**src/rtl/serial_sub_pkg.sv**
```systemverilog
// Shared definitions for the bit-serial subtractor: FSM state encoding.
package serial_sub_pkg;

  typedef enum logic [1:0] {
    ST_IDLE    = 2'd0,
    ST_SHIFT   = 2'd1,
    ST_DONE    = 2'd2,
    ST_ILLEGAL = 2'd3
  } state_t;

endpackage

```
**src/rtl/full_subtractor.sv**
```systemverilog
// One-bit full subtractor: d = a - b - bin, with borrow-out. Purely combinational.
module full_subtractor (
  input  logic a,
  input  logic b,
  input  logic bin,
  output logic d,
  output logic bout
);

  assign d    = a ^ b ^ bin;
  assign bout = (~a & b) | (~(a ^ b) & bin);

endmodule

```
**src/rtl/serial_subtractor.sv**
```systemverilog
// Bit-serial subtractor {bout,d} = a - b - bin, LSB first, WIDTH+1 cycles start-to-done.
// Optional SERIAL_SUB_OVF_EN adds a signed-overflow output ovf, valid with done.
module serial_subtractor
  import serial_sub_pkg::*;
#(
  parameter int WIDTH = 4
) (
  input  logic             clk,
  input  logic             rst,
  input  logic             start,
  input  logic [WIDTH-1:0] a,
  input  logic [WIDTH-1:0] b,
  input  logic             bin,
  output logic             busy,
  output logic             done,
  output logic [WIDTH-1:0] d,
  output logic             bout
`ifdef SERIAL_SUB_OVF_EN
  ,
  output logic             ovf
`endif
);

  localparam int CW = $clog2(WIDTH) + 1;
  localparam logic [CW-1:0] LAST = CW'(WIDTH - 1);

  state_t           state;
  logic [CW-1:0]    cnt;
  logic [WIDTH-1:0] a_sr;
  logic [WIDTH-1:0] b_sr;
  logic [WIDTH-1:0] res;
  logic             br;
  logic             fs_d;
  logic             fs_bout;

  full_subtractor u_fs (
    .a    (a_sr[0]),
    .b    (b_sr[0]),
    .bin  (br),
    .d    (fs_d),
    .bout (fs_bout)
  );

  // Operands rotate rather than shift, so after WIDTH steps they are back in
  // their original order and the MSBs are available for the overflow term.
  always_ff @(posedge clk or posedge rst) begin
    if (rst) begin
      state <= ST_IDLE;
      busy  <= 1'b0;
      done  <= 1'b0;
      d     <= '0;
      bout  <= 1'b0;
      cnt   <= '0;
      br    <= 1'b0;
      a_sr  <= '0;
      b_sr  <= '0;
      res   <= '0;
`ifdef SERIAL_SUB_OVF_EN
      ovf   <= 1'b0;
`endif
    end else begin
      done <= 1'b0;
      case (state)
        ST_IDLE: begin
          if (start) begin
            a_sr  <= a;
            b_sr  <= b;
            br    <= bin;
            cnt   <= '0;
            busy  <= 1'b1;
            state <= ST_SHIFT;
          end
        end
        ST_SHIFT: begin
          a_sr <= {a_sr[0], a_sr[WIDTH-1:1]};
          b_sr <= {b_sr[0], b_sr[WIDTH-1:1]};
          res  <= {fs_d, res[WIDTH-1:1]};
          br   <= fs_bout;
          cnt  <= cnt + 1'b1;
          if (cnt == LAST) begin
            state <= ST_DONE;
          end
        end
        ST_DONE: begin
          d     <= res;
          bout  <= br;
          done  <= 1'b1;
          busy  <= 1'b0;
          state <= ST_IDLE;
`ifdef SERIAL_SUB_OVF_EN
          ovf   <= (a_sr[WIDTH-1] ^ b_sr[WIDTH-1]) & (res[WIDTH-1] ^ a_sr[WIDTH-1]);
`endif
        end
        default: begin
          busy  <= 1'b0;
          state <= ST_IDLE;
        end
      endcase
    end
  end

endmodule
```
**config.mk**
```make
export PLATFORM = asap7
export DESIGN_NAME = serial_subtractor
export DESIGN_NICKNAME = d
export VERILOG_FILES = /design/src/rtl/serial_sub_pkg.sv /design/src/rtl/full_subtractor.sv /design/src/rtl/serial_subtractor.sv
export SDC_FILE = /design/constraint.sdc
export NUM_CORES = 1
export LEC_CHECK = 0
export ABC_AREA = 1
export BUFFER_PORTS_ARGS = -buffer_cell BUFx2_ASAP7_75t_R
export CAP_MARGIN = 20
export CORE_ASPECT_RATIO = 1.1
export CORE_MARGIN = 2
export CORE_UTILIZATION = 40
export CORNER = BC
export CTS_CLUSTER_DIAMETER = 25
export DETAILED_ROUTE_END_ITERATION = 6
export GPL_TIMING_DRIVEN = 1
export HOLD_SLACK_MARGIN = 12.0
export PLACE_DENSITY = 0.65
export SLEW_MARGIN = 20
export SYNTH_ARGS = -nofsm -noshare
export SYNTH_HDL_FRONTEND = slang
export SYNTH_SLANG_ARGS = --single-unit
```
**constraint.sdc**
```tcl
# times in ps, capacitances in fF
create_clock -name clk -period 160 [get_ports clk]
set_input_delay 48 -clock clk [delete_from_list [all_inputs] [get_ports clk]]
set_output_delay 48 -clock clk [all_outputs]
set_load 0.5 [all_outputs]
```
### Word-level counts from Yosys, hierarchy flattened

Index checks and enable logic that the tools add are counted.

| word-level totals | value |
|---|---|
| flip-flop bits (word level) | 25 |
| input port bits | 12 |
| output and inout bits | 7 |

| cells by class | value |
|---|---|
| add/subtract/negate cells | 1 |
| eq/ne operators | 5 |
| muxes and demuxes | 14 |
| bitwise logic cells | 8 |
| reductions and logical operators | 5 |

Operators by type and width:

| cell | number |
|---|---|
| $pmux 4 s2 | 2 |
| $mux 4 | 2 |
| $pmux 3 s2 | 1 |
| $reduce_and 2->1 | 3 |
| $mux 2 | 2 |
| $ne 2x2->1 const B | 2 |
| $pmux 1 s2 | 2 |
| $pmux 2 s2 | 1 |
| $add 3x1->3 const B | 1 |
| $eq 3x2->1 const B | 1 |
| $mux 1 | 3 |
| $mux 3 | 1 |
| $not 1->1 | 3 |
| $and 1x1->1 | 2 |
| $eq 2x1->1 const B | 1 |
| $eq 2x2->1 const B | 1 |
| $logic_not 2->1 | 1 |
| $reduce_bool 2->1 | 1 |
| $xor 1x1->1 | 2 |
| $or 1x1->1 | 1 |

### Longest topological paths before layout

| logic depth | value |
|---|---|
| word-level depth | 5 |
| gate-level depth with buffers | 6 |

### By module

From an unflattened synthesis, not the netlist that was laid out.

| unflattened totals | value |
|---|---|
| cells, all modules | 143 |
| area total of the unflattened synthesis | 21.185 µm² |

By module, submodules not included:

| module | times used | cells each | area each (µm²) | sequential area each (µm²) |
|---|---|---|---|---|
| serial_subtractor | 1 | 140 | 20.835 | 9.477 |
| full_subtractor | 1 | 3 | 0.350 | 0.000 |

### Least setup slack after synthesis

No wires, ideal clock.

| timing path | value |
|---|---|
| kind | register to register |
| start point | register state[1] |
| end point | register b_sr[0] |
| library setup time | 14.9 ps |
| arrival | 128.3 ps |
| required time | 145.1 ps |
| slack | 16.8 ps |
| cell stages (with the launch flop) | 7 |
| buffers on the path | 2 |
| cells stage by stage | DFFASRHQNx1 BUFx6f INVx4 AOI21x1 BUFx6f OAI21x1 NAND2x2 |

| on the way | value |
|---|---|
| cells in the longest elaborated chain, start to end | 3 |
| elaborated cells between the ends (all ways) | 6 |
| those cells by class | eq/ne: 2; mux: 1; reduce/logical: 3 |

Ends and longest elaborated chain:

| what | RTL line | text |
|---|---|---|
| from (decl) | serial_subtractor.sv:27 | `state_t state;` |
| from (signal assigned) | serial_subtractor.sv:48 | `state <= ST_IDLE;` |
| from (signal assigned) | serial_subtractor.sv:71 | `state <= ST_SHIFT;` |
| from (signal assigned) | serial_subtractor.sv:81 | `state <= ST_DONE;` |
| $eq 2x1->1 / $logic_not 2->1 (equally long branches) | serial_subtractor.sv:63 | `case (state)` |
| $reduce_bool 2->1 (no line) / $ne 2x2->1 (equally long branches) | - |  |
| $reduce_and 2->1 (no line) | - |  |
| to (signal assigned) | serial_subtractor.sv:76 | `b_sr <= {b_sr[0], b_sr[WIDTH-1:1]};` |
| to (decl) | serial_subtractor.sv:30 | `logic [WIDTH-1:0] b_sr;` |

Parallel ways exist; a longest one is shown, timed or not.
A chain may end at the register's enable or synchronous reset.

### Worst setup path in the final report

| timing path | value |
|---|---|
| start point | register state[1] |
| end point | register b_sr[3] |

The elaborated chain is that of the path after synthesis.

==> results.yml <==
timing:
  fmax_ghz: 6.31
  drv_slew: 0
  worstMarginPinSlew_ps: 60.5
  rsz0062_at_grt: "yes"
  min_period_over_period_pct: 99.0
  whs_ps: 26.5
  finalClockSkew_ps: 3.19
  setup_violations: 0
  hold_viol: 0
  tns_ps: 0
  relSlewSlack_pct: 81.1
  layout_min_cycle_time_ps: 158
die:
  core_um2: 49.6
  die_w_um: 10.9
  initial_core_util_pct: 42.1
  io_pins: 19
  rows: 27
  die_h_um: 11.6
  die_area_um2: 126
power:
  switching_share_pct: 42.9
  intPower_w: 0.000779
  powerDensity_nw_per_um2: 53400
  p_leak_nw: 11.7
  pwr-share-comb_pct: 56.9
  p_seq_share_pct: 35.6
  max-vdd-ir-drop_mv: 10.9
  pwr-share-clk_pct: 7.5
  p_total_w: 0.00136
  p_switching_w: 0.000586
placement:
  io_buffers: 18
  place_hpwl_um: 265
  place_congestion: 0.490
detailed_routing:
  wl_per_cell_um: 1.37
  wl_m2_um: 140
  ant_nets: 0
  wl_um: 333
  vias: 1241
  drc: 0
  routed-wl-m3_um: 161
  drtIter0Drc: 15
  dr_wl_m4_um: 19
  dr.pass1.iters: 2
  drt-vias-per-instance: 5.11
logic_synthesis:
  yosysWarnings: 1
  syn_avg_cell_area_um2: 0.150
  synth_seq_area_share_pct: 45.4
  synth_area_um2: 20.9
  synth_seq_cells: 25
  synth_cell_types: 22
  syn-instance-count: 139
critical_path:
  crit_type: "reg2reg"
  start_kind: "flop"
  critPathSlowestCell: "DFFASRHQNx1"
  crit_fanout: 15
  required_ps: 183
  arrival_ps: 182
  cpPeakStageDelay_ps: 66
  critPathCaptureType: "flop"
  crit_path_cell_trace: "INVx4 > AOI21x1 > BUFx6f > OR2x2 > NAND2x2"
clock_network:
  cts_max_level: 1
  cts_sinks: 25
  clk_pin_slew_ps: 30
  clockBufferDepth: 2
  cts_tree: "built"
  cts_root_buf: "BUFx2"
  postCtsHoldBufs: 0
  numCtsBuffers: 3
  clk_latency_ps: 36
finish:
  drive_gt1_share_pct: 32.3
  syn2layout_area_growth_pct: 22.2
  final_nets: 203
  n_antenna_cell: 0
run_status:
  outcome: "complete, no violations"
global_routing:
  grt_overflow_total: 0
  grt_pass1_wl_um: 551
  grt_max_degree: 26
  grt_pass1_vias: 1186
  gr-usage-all-layers_pct: 3.31
hold_path:
  hold_class: "in2async"
flow_run:
  drv_cap: 0
-- logic make-up (layout without fill, tap and decap cells) --
kind of cell | Yosys count | in the layout | synth area share [%]
AO/OA/AOI/OAI | 37 | 37 | 19.5
XOR/XNOR | 2 | 2 | 1.54
adder cells (fa/ha/maj) | 1 | 1 | 0.977
buffers and inverters | 31 | 57 | 9.21
flip-flops | 25 | 25 | 45.4
other | 1 | 25 | 0.209
AND/OR/NAND/NOR | 42 | 42 | 23.2
-- critical path, delay by kind of cell, from the launching register on --
family                 cells  cell delay (ps)
flip-flops                 1               66
buffers and inverters      2               32
AND/OR/NAND/NOR            2               32
AO/OA/AOI/OAI              1               10
-- per-stage QoR --
step	instance area [um^2]	setup slack (ps)	cells	utilization, %
after detailed placement	25.0	7.72	238	50.4
after CTS	25.3	1.86	242	51.0
after floorplan	21.9	16.8	163	-
after global routing	25.5	-0.150	243	51.5
final	25.5	1.60	243	51.5
after global placement	25.0	9.56	238	50.4
-- timing repair --
item	CTS	global route
resized for setup	0	3
endpoints found under the setup margin	0	5
setup buffers	0	1
-- per-layer routing --
metal,track usage (%),up-vias,part of all wire (%)
M3,6.57,45,48
M7,0,-,0
M4,1.22,10,5.7
M1,-,506,-
M5,1.17,0,3.6
M6,0,0,0
M2,7.13,680,42
-- cells in the final DEF (no fill, tap or decap), types with 2 or more instances in the layout --
| cell | instances |
|---|---|
| DFFASRHQNx1 | 25 |
| TIEHIx1 | 25 |
| BUFx2 | 22 |
| INVx1 | 21 |
| OAI21x1 | 14 |
| NAND2x1 | 10 |
| AOI21x1 | 10 |
| BUFx3 | 10 |
| NOR3x1 | 9 |
| NAND2x2 | 9 |
| AO21x1 | 7 |
| OR2x2 | 7 |
| OA21x2 | 5 |
| NOR2x1 | 3 |
| NOR2x2 | 2 |
| AND3x1 | 2 |
-- sequential cells by signal, summed over array words and instances (netlist names) --
name   cells
a_sr       4
b_sr       4
d          4
res        4
cnt        3
state      2
bout       1
br         1
busy       1
done       1
-- power by group through the flow --
| stage | combinational, W | clock (W) | sequential (W) |
|---|---|---|---|
| after global routing | 0.000816 | 0.000112 | 0.000494 |
| after detailed placement | 0.000768 | 0 | 0.000494 |
| after floorplan | 0.000671 | 0 | 0.000473 |
| after CTS | 0.000770 | 0.000105 | 0.000487 |
| after global placement | 0.000758 | 0 | 0.000492 |
| final | 0.000777 | 0.000102 | 0.000486 |
-- layout make-up --
class,instances,area [um^2]
multi-input combinational,82,9.56
timing repair buffer,30,2.45
sequential,25,9.48
inverter,23,1.08
tie,25,1.09
clock buffer,4,0.292
fill,270,24.1
tap,54,1.57
-- final timing paths --
check	slack, ps	start	depth (start not counted)	endpoint
max in group asynchronous	113	rst	3	state[1]$_DFFE_PP0P_
hold reg to reg	43	res[2]$_DFFE_PP0P_	1	res[1]$_DFFE_PP0P_
setup reg to reg	2	state[1]$_DFFE_PP0P_	5	b_sr[3]$_DFFE_PP0P_
min in group clk	33	bin	5	br$_DFFE_PP0P_
setup / recovery	2	state[1]$_DFFE_PP0P_	5	b_sr[3]$_DFFE_PP0P_
hold / removal	27	rst	3	br$_DFFE_PP0P_
-- synthesized netlist by cell type --
| master | n | area share [%] |
|---|---|---|
| XNOR2x2 | 1 | 0.77 |
| AO21x1 | 7 | 2.9 |
| BUFx6f | 3 | 2.1 |
| TIEHIx1 | 1 | 0.21 |
| INVx4 | 1 | 0.42 |
| NAND2x2 | 9 | 6.3 |
| NOR3x1 | 9 | 6.9 |
| OAI22x1 | 1 | 0.70 |
| NAND2x1 | 10 | 4.2 |
| OA21x2 | 5 | 2.4 |
| INVx1 | 21 | 4.4 |
| NOR2x1 | 5 | 2.1 |
| AND3x1 | 2 | 0.84 |
| AOI21x1 | 10 | 5.6 |
| XOR2x2 | 1 | 0.77 |
| DFFASRHQNx1 | 25 | 45 |
| FAx1 | 1 | 0.98 |
| BUFx3 | 3 | 1.3 |
| OAI21x1 | 14 | 7.8 |
| BUFx2 | 2 | 0.70 |
| OR2x2 | 7 | 2.9 |
| INVx3 | 1 | 0.35 |
(Power assumes the default switching activity.)
